### config.mk
export PLATFORM = ihp-sg13g2
export DESIGN_NAME = mem_cmd_sequencer
export DESIGN_NICKNAME = d
export VERILOG_FILES = /design/src/rtl/mem_seq_pkg.sv /design/src/rtl/mem_trig_hs.sv /design/src/rtl/mem_cmd_sequencer.sv
export SDC_FILE = /design/constraint.sdc
export NUM_CORES = 1
export LEC_CHECK = 0
export ABC_AREA = 0
export BUFFER_PORTS_ARGS = -buffer_cell sg13g2_buf_2
export CAP_MARGIN = 10
export CORE_UTILIZATION = 56
export CTS_CLUSTER_DIAMETER = 50
export DETAILED_ROUTE_END_ITERATION = 6
export PLACE_DENSITY = 0.88
export SKIP_LAST_GASP = 1
export SYNTH_ARGS = -nofsm -noshare
export SYNTH_HDL_FRONTEND = slang
export SYNTH_SLANG_ARGS = --single-unit
### constraint.sdc
create_clock -name CLK -period 2.5 [get_ports CLK]
set_input_delay 0.375 -clock CLK [delete_from_list [all_inputs] [get_ports CLK]]
set_output_delay 0.375 -clock CLK [all_outputs]
set_load 0.02 [all_outputs]
### src/rtl/mem_seq_pkg.sv
// rtl/mem_seq_pkg.sv - flash opcodes, request op codes and sequencer state encoding
package mem_seq_pkg;

   localparam logic [7:0] OPC_READ = 8'h03;
   localparam logic [7:0] OPC_WREN = 8'h06;
   localparam logic [7:0] OPC_PP   = 8'h02;
   localparam logic [7:0] OPC_SE   = 8'hD8;
   localparam logic [7:0] OPC_BE   = 8'hC7;
   localparam logic [7:0] OPC_RDSR = 8'h05;

   typedef enum logic [1:0] {
      OP_READ   = 2'd0,
      OP_PROG   = 2'd1,
      OP_SERASE = 2'd2,
      OP_BERASE = 2'd3
   } req_op_e;

   typedef enum logic [2:0] {
      ST_IDLE = 3'd0,
      ST_LOAD = 3'd1,
      ST_TRIG = 3'd2,
      ST_BUSY = 3'd3,
      ST_EVAL = 3'd4,
      ST_RESP = 3'd5
   } seq_state_e;

   // Status polls repeat on this step until WIP clears.
   localparam logic [1:0] STEP_LAST = 2'd2;

   function automatic logic [7:0] step_cmd(input req_op_e op, input logic [1:0] step);
      logic [7:0] cmd;
      if (op == OP_READ) begin
         cmd = OPC_READ;
      end else if (step == 2'd0) begin
         cmd = OPC_WREN;
      end else if (step == 2'd1) begin
         case (op)
            OP_PROG:   cmd = OPC_PP;
            OP_SERASE: cmd = OPC_SE;
            default:   cmd = OPC_BE;
         endcase
      end else begin
         cmd = OPC_RDSR;
      end
      return cmd;
   endfunction

   function automatic logic cmd_has_addr(input logic [7:0] cmd);
      return (cmd == OPC_READ) || (cmd == OPC_PP) || (cmd == OPC_SE);
   endfunction

endpackage

### src/rtl/mem_trig_hs.sv
// rtl/mem_trig_hs.sv - trigger/busy handshake toward the memory controller
module mem_trig_hs (
   input  logic CLK,
   input  logic RST_N,
   input  logic start,
   input  logic MEM_busy,
   output logic MEMTRIG,
   output logic step_done
);

   logic trig_q;
   logic wait_idle_q;

   always_ff @(posedge CLK or negedge RST_N) begin
      if (!RST_N) begin
         trig_q      <= 1'b0;
         wait_idle_q <= 1'b0;
      end else if (start) begin
         trig_q      <= 1'b1;
         wait_idle_q <= 1'b0;
      end else if (trig_q && MEM_busy) begin
         trig_q      <= 1'b0;
         wait_idle_q <= 1'b1;
      end else if (wait_idle_q && !MEM_busy) begin
         wait_idle_q <= 1'b0;
      end
   end

   assign MEMTRIG   = trig_q;
   assign step_done = wait_idle_q && !MEM_busy;

endmodule

### src/rtl/mem_cmd_sequencer.sv
// rtl/mem_cmd_sequencer.sv - flash command sequencer; MEMSEQ_TIMEOUT_EN adds a status-poll timeout
module mem_cmd_sequencer
   import mem_seq_pkg::*;
#(
   parameter logic [15:0] POLL_MAX = 16'd50000
) (
   input  logic        CLK,
   input  logic        RST_N,
   input  logic        REQ_VALID,
   output logic        REQ_READY,
   input  logic [1:0]  REQ_OP,
   input  logic [23:0] REQ_ADDR,
   input  logic [23:0] REQ_DATA,
   output logic        RSP_VALID,
   output logic [47:0] RSP_DATA,
   output logic        RSP_ERR,
   output logic [7:0]  MEMCMD,
   output logic [23:0] MEMADDR,
   output logic [23:0] MEMVAL,
   output logic        MEMTRIG,
   output logic        MEMQUAD,
   input  logic        MEM_busy,
   input  logic [47:0] MEMDATA
);

   seq_state_e  state_q, state_d;
   req_op_e     op_q;
   logic [23:0] addr_q, data_q;
   logic [1:0]  step_q, step_next;
   logic        ready_q;
   logic [47:0] rsp_data_q;
   logic [7:0]  cmd_q;
   logic [23:0] mem_addr_q, mem_val_q;

   logic        accept, hs_start, eval_reload, rsp_valid, cmd_load, step_done;
   logic        is_poll, poll_timeout, eval_done;
   req_op_e     cmd_op;
   logic [1:0]  cmd_step;
   logic [23:0] cmd_addr, cmd_data;
   logic [7:0]  cmd_d;

   assign is_poll   = (cmd_q == OPC_RDSR);
   assign eval_done = (op_q == OP_READ) || (is_poll && (!MEMDATA[0] || poll_timeout));
   assign step_next = (step_q == STEP_LAST) ? STEP_LAST : step_q + 2'd1;

   always_ff @(posedge CLK or negedge RST_N) begin
      if (!RST_N) state_q <= ST_IDLE;
      else        state_q <= state_d;
   end

   always_comb begin
      state_d = state_q;
      case (state_q)
         ST_IDLE: if (accept) state_d = ST_LOAD;
         ST_LOAD: state_d = ST_TRIG;
         ST_TRIG: if (MEM_busy) state_d = ST_BUSY;
         ST_BUSY: if (step_done) state_d = ST_EVAL;
         ST_EVAL: state_d = eval_done ? ST_RESP : ST_LOAD;
         ST_RESP: state_d = ST_IDLE;
         default: state_d = ST_IDLE;
      endcase
   end

   always_comb begin
      accept      = 1'b0;
      hs_start    = 1'b0;
      eval_reload = 1'b0;
      rsp_valid   = 1'b0;
      case (state_q)
         ST_IDLE: accept      = REQ_VALID && ready_q;
         ST_LOAD: hs_start    = 1'b1;
         ST_EVAL: eval_reload = !eval_done;
         ST_RESP: rsp_valid   = 1'b1;
         default: ;
      endcase
   end

   // On acceptance the first command is built straight from the request inputs.
   assign cmd_load = accept || eval_reload;
   assign cmd_op   = accept ? req_op_e'(REQ_OP) : op_q;
   assign cmd_step = accept ? 2'd0 : step_next;
   assign cmd_addr = accept ? REQ_ADDR : addr_q;
   assign cmd_data = accept ? REQ_DATA : data_q;
   assign cmd_d    = step_cmd(cmd_op, cmd_step);

   always_ff @(posedge CLK or negedge RST_N) begin
      if (!RST_N) begin
         op_q       <= OP_READ;
         addr_q     <= '0;
         data_q     <= '0;
         step_q     <= '0;
         ready_q    <= 1'b0;
         rsp_data_q <= '0;
         cmd_q      <= '0;
         mem_addr_q <= '0;
         mem_val_q  <= '0;
      end else begin
         ready_q <= (state_d == ST_IDLE);
         if (accept) begin
            op_q   <= req_op_e'(REQ_OP);
            addr_q <= REQ_ADDR;
            data_q <= REQ_DATA;
            step_q <= 2'd0;
         end else if (eval_reload) begin
            step_q <= step_next;
         end
         if (cmd_load) begin
            cmd_q      <= cmd_d;
            mem_addr_q <= cmd_has_addr(cmd_d) ? cmd_addr : 24'h0;
            mem_val_q  <= (cmd_d == OPC_PP) ? cmd_data : 24'h0;
         end
         if ((state_q == ST_EVAL) && eval_done) begin
            rsp_data_q <= (op_q == OP_READ) ? MEMDATA : {40'h0, MEMDATA[7:0]};
         end
      end
   end

`ifdef MEMSEQ_TIMEOUT_EN
   logic [15:0] poll_cnt_q;
   logic        rsp_err_q;

   assign poll_timeout = (poll_cnt_q >= POLL_MAX);

   // Counts issued status polls; saturates instead of wrapping.
   always_ff @(posedge CLK or negedge RST_N) begin
      if (!RST_N) begin
         poll_cnt_q <= '0;
         rsp_err_q  <= 1'b0;
      end else begin
         if (accept) begin
            poll_cnt_q <= '0;
         end else if (cmd_load && (cmd_d == OPC_RDSR) && (poll_cnt_q != 16'hFFFF)) begin
            poll_cnt_q <= poll_cnt_q + 16'd1;
         end
         if ((state_q == ST_EVAL) && eval_done) begin
            rsp_err_q <= is_poll && MEMDATA[0] && poll_timeout;
         end
      end
   end

   assign RSP_ERR = rsp_err_q && rsp_valid;
`else
   logic unused_poll_max;
   assign unused_poll_max = ^POLL_MAX;
   assign poll_timeout    = 1'b0;
   assign RSP_ERR         = 1'b0;
`endif

   mem_trig_hs u_trig_hs (
      .CLK       (CLK),
      .RST_N     (RST_N),
      .start     (hs_start),
      .MEM_busy  (MEM_busy),
      .MEMTRIG   (MEMTRIG),
      .step_done (step_done)
   );

   assign REQ_READY = ready_q;
   assign RSP_VALID = rsp_valid;
   assign RSP_DATA  = rsp_data_q;
   assign MEMCMD    = cmd_q;
   assign MEMADDR   = mem_addr_q;
   assign MEMVAL    = mem_val_q;
   assign MEMQUAD   = 1'b0;

endmodule
==> results of run 1 <==
## cells by family after synthesis
logic type      share of synthesized area
buf+inv                            0.0717
flops                               0.664
mux                                0.0602
other cells                      0.000619
simple gates                       0.0839
xor+xnor                          0.00371
compound gates                      0.115
## cells in the mapped netlist
cell type / number / share of area
xor2_1: 2 / 0.0025
xnor2_1: 1 / 0.0012
nor2_2: 1 / 0.00093
a21o_1: 25 / 0.027
nor4_1: 1 / 0.00093
nor3_1: 3 / 0.0023
nor2_1: 9 / 0.0056
nor2b_1: 24 / 0.019
o21ai_1: 30 / 0.023
buf_4: 5 / 0.0062
a22oi_1: 42 / 0.039
nand3_1: 3 / 0.0023
buf_16: 1 / 0.0039
or2_1: 3 / 0.0023
buf_2: 14 / 0.011
tielo: 1 / 0.00062
buf_8: 4 / 0.0080
inv_1: 68 / 0.032
buf_1: 18 / 0.011
nand2_2: 1 / 0.00093
and4_1: 1 / 0.0012
mux2_1: 18 / 0.028
nor4_2: 3 / 0.0056
mux2_2: 19 / 0.032
nand2_1: 29 / 0.018
dfrbpq_1: 159 / 0.66
or4_1: 1 / 0.0012
and2_1: 27 / 0.021
a21oi_1: 34 / 0.026
nand2b_1: 4 / 0.0031
## registers in the layout (all words and copies together), names as in the netlist, 2 cells and up
signal / count
step_q: 2
MEMADDR: 24
state_q: 3
addr_q: 24
data_q: 24
RSP_DATA: 48
MEMCMD: 5
MEMVAL: 24
op_q: 2
## power by group
group	switching, W	internal, W
Clock	0.000828	0.00190
Combinational	0.0000545	0.0000458
Sequential	0	0.00343
Total	0.000883	0.00537
## per-layer routing
metal	up-vias	global-route usage	wire length [um]
Metal5	-	0	0
Metal4	0	0.000979	723
Metal3	134	0.152	10500
Metal2	2290	0.277	14200
Metal1	2519	-	-
## layout make-up
class | count | area, um2
clock inverter | 1 | 5.44
timing repair buffer | 270 | 2340
clock buffer | 49 | 1500
tie | 3 | 21.8
inverter | 68 | 370
multi-input combinational | 281 | 3090
fill | 764 | 5020
sequential | 159 | 7790
## worst max-delay path, stage by stage (launching register included)
cell and delay (ns):
dfrbpq_1 0.23, nor2_2 0.15, and4_1 0.30, buf_1 0.23, buf_1 0.21, buf_1 0.21
nor2b_1 0.08, a21oi_1 0.12, o21ai_1 0.09
## how the worst max path moves through the flow
stage	endpoint
6_report	MEMADDR[22]
5_1_grt	MEMADDR[20]
4_1_cts	MEMADDR[22]
3_5_place_dp	MEMVAL[1]
3_3_place_gp	MEMVAL[10]
2_1_floorplan	RSP_DATA[17]
## placed cells by master, fill, tap and decap left out, types with 2 or more instances in the layout
master and n:
buf_2 208, dfrbpq_1 159, inv_1 69, buf_1 62, a22oi_1 42, a21oi_1 34
buf_8 33, o21ai_1 30, nand2_1 29, and2_1 27, a21o_1 25, nor2b_1 24
mux2_2 19, mux2_1 18, buf_16 16, nor2_1 9, nand2b_1 4, nand3_1 3
nor4_2 3, nor3_1 3, or2_1 3, tielo 3, xor2_1 2
## stage by stage
step / power (W) / area [um2]
CTS: 0.00628 / 15100
global placement: 0.00355 / 13600
floorplan: 0.00347 / 11700
detailed placement: 0.00356 / 13600
global route: 0.00641 / 15100
finish: 0.00626 / 15100
==> out/results.tsv, run 1 <==
stage	metric	value	unit
hold_path	min_path_type	in2reg	
floorplanning	num_io_pins	211	
clock_tree	cts_resized	0	
global_route	grt_pass1_wl	38200	um
worst_setup_path	ff2ff_setup_slack	0.76	ns
clock_tree	post_cts.repair.setup_buffers	0	
sta	rsz0062_at_grt	no	
layout	drive_gt1_frac	0.338	
detailed_routing	drc_errors	0	
power_and_ir_drop	peakVddDrop	11.6	mV
floorplanning	die_w	180	um
clock_tree	numCtsBuffers	49	
clock_tree	clock_latency	0.37	ns
outcome	violations	fanout limit	
sta	fin_ws	0.756	ns
yosys	ys_seq_area_frac	0.664	
floorplanning	start_util	0.582	
floorplanning	die_y	180	um
sta	skew	0.0108	ns
global_route	grt_max_degree	17	
clock_tree	postCtsHoldBufs	0	
sta	period_share	0.698	
yosys	netlist_area	11700	um2
detailed_routing	dr.pass1.iters	4	
yosys	ys_types	30	
detailed_routing	ant_nets	0	
global_route	grt_overflow	0	
place	place_ws	0.737	ns
sta	tightest_slew	0.376	ns
floorplanning	core_area	20100	um2
sta	drv_fanout	1	
sta	max_freq	573	MHz
layout	postLayoutCoreUtil	0.751	
layout	syn_to_final_growth	28.9	%
sta	period_needed	1.74	ns
power_and_ir_drop	power-per-cell-area	414	nW/um2
worst_setup_path	r2r_cells	8	
sta	max_slew_margin	0.850	
worst_setup_path	crit_type	reg2reg	
sta	hold_ws	0.183	ns
detailed_routing	first_iter_violations	305	
worst_setup_path	end_kind	flip-flop	
sta	slew_viol_final	0	
floorplanning	die_area	32300	um2
worst_setup_path	cp_max_fo	8	
worst_setup_path	cp.required	2.74	ns
worst_setup_path	critPathLaunchType	flip-flop	
sta	fin_tns_setup	0	ns
run	max_cap_violations	0	
layout	nNetsFinal	934	
clock_tree	cts.clk_slew.worst_paths	0.02	ns
place	routabilityCongestion	0.551	
global_route	grt_use_total	0.104	
floorplanning	n_tap_cell	0	
layout	finalNonFillerCells	831	
clock_tree	clkSinkCount	159	
clock_tree	cts_tree	built	
detailed_routing	viasPerCell	5.95	
clock_tree	cts_root_buf	buf_8	
hold_path	hold_start	MEM_busy	
yosys	synthCells	551	
power_and_ir_drop	leakage	452	nW
clock_tree	h-tree-depth	5	
worst_setup_path	crit_arrival	1.98	ns
sta	setup_viol	0	
yosys	avgSynthCellArea	21.3	um2
clock_tree	clock_path_buffers	3	
place	numPortBuffers	207	
layout	diodes	0	
detailed_routing	via_count	4943	
place	dp.cells	781	
outcome	status	finished with violations	
worst_setup_path	startpoint	state_q[1]	
global_route	antenna_found_initial	0	
place	dp_hpwl	19000	um
floorplanning	rows	37	
hold_path	worstHoldEndpoint	u_trig_hs.wait_idle_q	
yosys	yosys_warnings	1	
hold_path	holdPathStages	3	
worst_setup_path	r2r-end	MEMADDR[22]	
global_route	grt_pass1_vias	5242	
yosys	ys_ff_latch	159	
worst_setup_path	r2r-start	state_q[1]	
detailed_routing	wl	25400	um
sta	hold_violations	0	
detailed_routing	wire_per_inst	30.5	um
No activity file was read; power rests on OpenSTA's default activity.
==> inputs of run 2 (changes only) <==
- ABC_AREA: 0 -> 1
- CORE_UTILIZATION: 56 -> 47
- PLACE_DENSITY: 0.88 -> 0.78
- clock period: 2.5 -> 1.6 ns (I/O delays scaled with it)
==> run 2 against run 1 <==
The run still ends with fanout limit unresolved. Clock power grew 55%. Sequential share of layout area down 1.1 points. Utilization fell by 12 points. Global-route usage shrank 1.7 points. Worst setup slack worse by 0.59 ns. First-iteration DRC count decreased by 48%. Clock skew fell by 0.0053 ns. Critical path type unchanged. Critical endpoint is now MEMVAL[0].
==> out/results.tsv, run 2 <==
stage	metric	value	unit
sta	hold_violations	0	
outcome	violations	fanout limit	
yosys	synthCells	586	
worst_setup_path	crit_type	reg2reg	
place	dp_hpwl	19200	um
layout	syn_to_final_growth	30.4	%
detailed_routing	wirelength_metal2	13400	um
sta	max_slew_margin	0.892	
power_and_ir_drop	seq_power_share	0.522	
clock_tree	cts_root_buf	buf_8	
detailed_routing	first_iter_violations	158	
clock_tree	cts_resized	0	
detailed_routing	wl_metal4	166	um
yosys	netlist_area	11800	um2
detailed_routing	viasPerCell	5.46	
clock_tree	numCtsBuffers	49	
clock_tree	h-tree-depth	5	
clock_tree	post_cts.repair.setup_buffers	0	
sta	max_freq	698	MHz
layout	largest_reg_flops	48	
yosys	ys.flop_type	dfrbpq_1	
power_and_ir_drop	total_power	0.0165	W
global_route	antenna_found_initial	0	
sta	rsz0062_at_grt	no	
run	max_cap_violations	0	
sta	setup_viol	0	
power_and_ir_drop	intPower	0.0126	W
floorplanning	die_y	194	um
layout	drive_gt1_frac	0.344	
place	routabilityCongestion	0.557	
worst_setup_path	path_common_cell	buf_1	
power_and_ir_drop	power-per-cell-area	1070	nW/um2
clock_tree	clkSinkCount	159	
floorplanning	die_w	194	um
floorplanning	core_area	24500	um2
clock_tree	clock_path_buffers	3	
detailed_routing	drc_errors	0	
sta	period_share	0.896	
sta	fin_ws	0.166	ns
sta	slew_viol_final	0	
yosys	muxShareOfSynthArea	0.0858	
power_and_ir_drop	peakVddDrop	11.9	mV
yosys	synth_xor_area_frac	0	
hold_path	min_path_type	in2reg	
sta	tightest_slew	0.271	ns
global_route	grt_pass1_vias	5262	
place	place_ws	0.122	ns
yosys	synth_comb_area_leader	simple AND/OR/NAND/NOR gates	
power_and_ir_drop	power_switching	0.00395	W
worst_setup_path	critPathLaunchType	flip-flop	
floorplanning	n_tap_cell	0	
yosys	yosysMostFrequentCell	dfrbpq_1	
power_and_ir_drop	p_clk_frac	0.256	
place	dp.cells	832	
worst_setup_path	slowest_stage	dfrbpq_1	
detailed_routing	wl	24600	um
yosys	ys_ff_latch	159	
worst_setup_path	crit_arrival	1.67	ns
yosys	ys_seq_area_frac	0.658	
yosys	ys_top_cells_by_count	dfrbpq_1 (159), nand2_1 (154), mux2_1 (56)	
clock_tree	cts.clk_slew.worst_paths	0.02	ns
yosys	yosys-top-cells-area	dfrbpq_1 (66%), nand2_1 (9.4%), mux2_1 (8.6%)	
layout	nNetsFinal	985	
outcome	status	finished with violations	
floorplanning	rows	41	
place	place_area	13900	um2
clock_tree	clock_latency	0.37	ns
yosys	synth-compound-area-share	0.0404	
yosys	yosys_warnings	1	
detailed_routing	ant_nets	0	
worst_setup_path	end_kind	flip-flop	
layout	layout_commonest_cell	buf_2	
worst_setup_path	cp.required	1.84	ns
sta	fin_tns_setup	0	ns
detailed_routing	wire_per_inst	27.9	um
layout	finalNonFillerCells	882	
detailed_routing	wl_metal3	11100	um
floorplanning	start_util	0.483	
floorplanning	die_area	37500	um2
yosys	synth_area_leader_cell	dfrbpq_1	
yosys	avgSynthCellArea	20.2	um2
worst_setup_path	worst-path-buf-inv	2	
worst_setup_path	cpPeakStageDelay	0.22	ns
layout	stdcell_area	15400	um2
detailed_routing	dr.pass1.iters	4	
floorplanning	num_io_pins	211	
detailed_routing	via_count	4816	
global_route	grt_overflow	0	
power_and_ir_drop	power_frac_comb	0.222	
global_route	grt_max_degree	17	
worst_setup_path	path_cells	nor2_2 > nand2_2 > buf_1 > buf_1 > mux2_1 > nand3_1 > nand2_1	
power_and_ir_drop	swShare	0.239	
layout	final_cell_mix	buf_2 (215), dfrbpq_1 (159), nand2_1 (154)	
place	numPortBuffers	207	
worst_setup_path	critPathTopFamily	simple AND/OR/NAND/NOR gates	
clock_tree	cts_tree	built	
sta	skew	0.00554	ns
clock_tree	postCtsHoldBufs	0	
power_and_ir_drop	leakage	699	nW
global_route	grt_use_total	0.0871	
layout	diodes	0	
sta	drv_fanout	1	
worst_setup_path	cp_max_fo	8	
global_route	grt_pass1_wl	37100	um
yosys	synth_top_area_share	0.658	
yosys	synth-simple-area-share	0.160	
yosys	ys_types	24	
sta	period_needed	1.43	ns
[run 2: cell types whose count changed in the layout (fill, tap and decap cells not counted), moves of 16 or more]
cell,before,now
nand2_1,29,154
a22oi_1,42,0
mux2_1,18,56
a21oi_1,34,4
nand3_1,3,32
and2_1,27,0
nand2_2,1,27
a21o_1,25,2
nor2b_1,24,3
mux2_2,19,0
inv_1,69,51
o21ai_1,30,46
[run 2: kinds of logic (layout without fill, tap and decap cells)]
family          after synthesis  after routing
mux                          56             56
simple gates                233            233
flops                       159            159
other cells                   1              3
compound gates               52             52
buf+inv                      85            379
[run 2: metrics by stage]
step,utilization,hold WS (ns)
4_1_cts,0.629,0.0228
3_5_place_dp,0.568,0.281
6_report,0.629,0.0406
2_1_floorplan,-,0.293
3_3_place_gp,0.568,0.277
5_1_grt,0.629,0.0188
[run 2: power groups by stage]
stage	sequential, W	combinational, W	clock (W)
6_report	0.00862	0.00366	0.00422
5_1_grt	0.00876	0.00400	0.00444
4_1_cts	0.00864	0.00371	0.00426
3_5_place_dp	0.00864	0.00369	0
3_3_place_gp	0.00863	0.00360	0
2_1_floorplan	0.00920	0.00155	0
[run 2: path summary, 6_finish.rpt]
path | start | end | slack (ns) | depth (start not counted)
max in group asynchronous | RST_N | state_q[2] | 0.91 | 4
hold / removal | MEM_busy | u_trig_hs.MEMTRIG | 0.04 | 2
setup / recovery | state_q[0] | MEMVAL[0] | 0.17 | 7
hold reg to reg | RSP_DATA[37] | RSP_DATA[37] | 0.29 | 2
min in group asynchronous | RST_N | data_q[12] | 0.28 | 2
setup reg to reg | state_q[0] | MEMVAL[0] | 0.17 | 7
[run 2: final cells by class]
cell class / count / area [um2]
Tie cell: 3 / 21.8
Fill cell: 1164 / 9100
Clock buffer: 49 / 1500
Timing Repair Buffer: 278 / 2450
Multi-Input combinational cell: 341 / 3390
Clock inverter: 1 / 5.44
Inverter: 51 / 279
Sequential cell: 159 / 7790
[run 2: routing by layer]
metal   GRT usage  part of all wire  vias up
Metal1          -                 -     2595
Metal2      0.212              0.54     2195
Metal3      0.143              0.45       26
Metal4          0            0.0067        0
Metal5          0                 0        -
==> inputs of run 3 (changes only) <==
- CORE_UTILIZATION: 47 -> 48
- CTS_BUF_LIST: unset -> sg13g2_buf_8
- PLACE_DENSITY: 0.78 -> 0.8
==> run 3 against run 2 <==
The flow still finishes with violations (fanout limit). Wire length down 3.3%. First-iteration DRC count is 26% higher. Cell area shrank 2.1%. Hold slack better by 0.074 ns. Non-clock buffer count is 3 higher. Critical endpoint is now MEMVAL[13].
==> out/results.tsv, run 3 (synthesis gave the netlist of run 2 again) <==
stage	metric	value	unit
power_and_ir_drop	peakVddDrop	23.0	mV
detailed_routing	viasPerCell	5.45	
clock_tree	cts_resized	0	
worst_setup_path	crit_type	reg2reg	
worst_setup_path	crit_arrival	1.55	ns
clock_tree	post_cts.repair.setup_buffers	0	
clock_tree	cts.clk_slew.worst_paths	0.02	ns
clock_tree	h-tree-depth	5	
layout	final_cell_mix	buf_2 (214), dfrbpq_1 (159), nand2_1 (154)	
clock_tree	postCtsHoldBufs	0	
outcome	status	finished with violations	
global_route	grt_use_total	0.0862	
layout	drive_gt1_frac	0.341	
outcome	violations	fanout limit	
power_and_ir_drop	swShare	0.243	
detailed_routing	dr.pass1.iters	4	
global_route	grt_overflow	0	
layout	nNetsFinal	988	
detailed_routing	wl	23800	um
worst_setup_path	path_cells	nor3_2 > nand3_1 > nand2_2 > buf_1 > buf_1 > nand3_1 > nand2_1	
sta	period_needed	1.37	ns
floorplanning	start_util	0.488	
power_and_ir_drop	power_frac_comb	0.233	
power_and_ir_drop	total_power	0.0156	W
floorplanning	core_area	24300	um2
power_and_ir_drop	p_clk_frac	0.216	
sta	drv_fanout	1	
floorplanning	die_y	192	um
sta	hold_violations	0	
place	routabilityCongestion	0.527	
layout	diodes	0	
detailed_routing	wire_per_inst	26.9	um
sta	slew_viol_final	0	
sta	period_share	0.857	
floorplanning	rows	41	
power_and_ir_drop	power-per-cell-area	1030	nW/um2
clock_tree	numCtsBuffers	49	
sta	tightest_slew	0.261	ns
worst_setup_path	cp.required	1.78	ns
power_and_ir_drop	power_switching	0.00381	W
worst_setup_path	end_kind	flip-flop	
layout	syn_to_final_growth	27.7	%
layout	layout_commonest_cell	buf_2	
floorplanning	n_tap_cell	0	
clock_tree	cts_root_buf	buf_8	
power_and_ir_drop	seq_power_share	0.551	
place	numPortBuffers	207	
clock_tree	cts_tree	built	
global_route	grt_pass1_wl	36500	um
detailed_routing	ant_nets	0	
clock_tree	clock_path_buffers	3	
clock_tree	clkSinkCount	159	
clock_tree	clock_latency	0.30	ns
place	dp_hpwl	18700	um
layout	largest_reg_flops	48	
worst_setup_path	critPathLaunchType	flip-flop	
run	max_cap_violations	0	
worst_setup_path	cpPeakStageDelay	0.23	ns
power_and_ir_drop	leakage	685	nW
floorplanning	num_io_pins	211	
global_route	antenna_found_initial	0	
hold_path	min_path_type	in2reg	
floorplanning	die_w	192	um
sta	max_freq	729	MHz
detailed_routing	via_count	4827	
global_route	grt_max_degree	17	
detailed_routing	drc_errors	0	
power_and_ir_drop	intPower	0.0118	W
worst_setup_path	cp_max_fo	7	
sta	skew	0.00979	ns
sta	rsz0062_at_grt	no	
detailed_routing	first_iter_violations	199	
sta	fin_tns_setup	0	ns
floorplanning	die_area	36900	um2
global_route	grt_pass1_vias	5250	
worst_setup_path	critPathTopFamily	simple AND/OR/NAND/NOR gates	
worst_setup_path	slowest_stage	dfrbpq_1	
worst_setup_path	worst-path-buf-inv	2	
sta	setup_viol	0	
sta	max_slew_margin	0.896	
==> run 3: cell types whose count changed in the layout (fill, tap and decap cells not counted), sizes merged <==
| cell | previous run | this run |
|---|---|---|
| buf | 327 | 330 |
==> run 3: per-layer routing <==
metal   part of all wire  routed length (um)  track usage
Metal5                 0                   0            0
Metal4            0.0090                 215            0
Metal3              0.46               10900        0.142
Metal2              0.53               12700        0.209
==> run 3: final timing paths <==
check                      depth (start not counted)      endpoint  slack (ns)          from
setup reg to reg                                   7    MEMVAL[13]        0.23    state_q[1]
max in group asynchronous                          3     MEMCMD[1]        0.88         RST_N
hold reg to reg                                    2  RSP_DATA[33]        0.29  RSP_DATA[33]
setup / recovery                                   7    MEMVAL[13]        0.23    state_q[1]
hold / removal                                     3  RSP_DATA[38]        0.11   MEMDATA[38]
min in group asynchronous                          1    addr_q[17]        0.21         RST_N
==> run 3: worst reg2reg max path, delay by kind of cell, from the launching register on <==
kind	cells	stage delay [ns]
buf+inv	2	0.37
flops	1	0.23
simple gates	5	0.66
==> run 3: power groups by stage <==
stage,Combinational (W),Sequential [W],Clock (W)
after global placement,0.00360,0.00863,0
after detailed placement,0.00367,0.00865,0
after global routing,0.00396,0.00876,0.00360
after CTS,0.00369,0.00864,0.00342
final,0.00365,0.00862,0.00338
after floorplan,0.00155,0.00920,0
==> run 3: layout make-up <==
type | count | area (um2)
multi-input cells | 341 | 3390
flip-flops and latches | 159 | 7790
tie cells | 3 | 21.8
repair buffers | 281 | 2480
clock inverters | 1 | 5.44
fillers | 1189 | 9120
inverters | 51 | 279
clock buffers | 49 | 1160
==> run 3: stage by stage <==
step	instance area (um2)	setup slack, ns	instances	utilization	hold WS, ns
after floorplan	11900	0.483	588	-	0.293
after global placement	14000	0.214	835	0.576	0.278
after detailed placement	14000	0.152	835	0.576	0.283
after CTS	15100	0.218	885	0.624	0.0909
after global routing	15100	0.0936	885	0.624	0.0898
final	15100	0.229	885	0.624	0.115
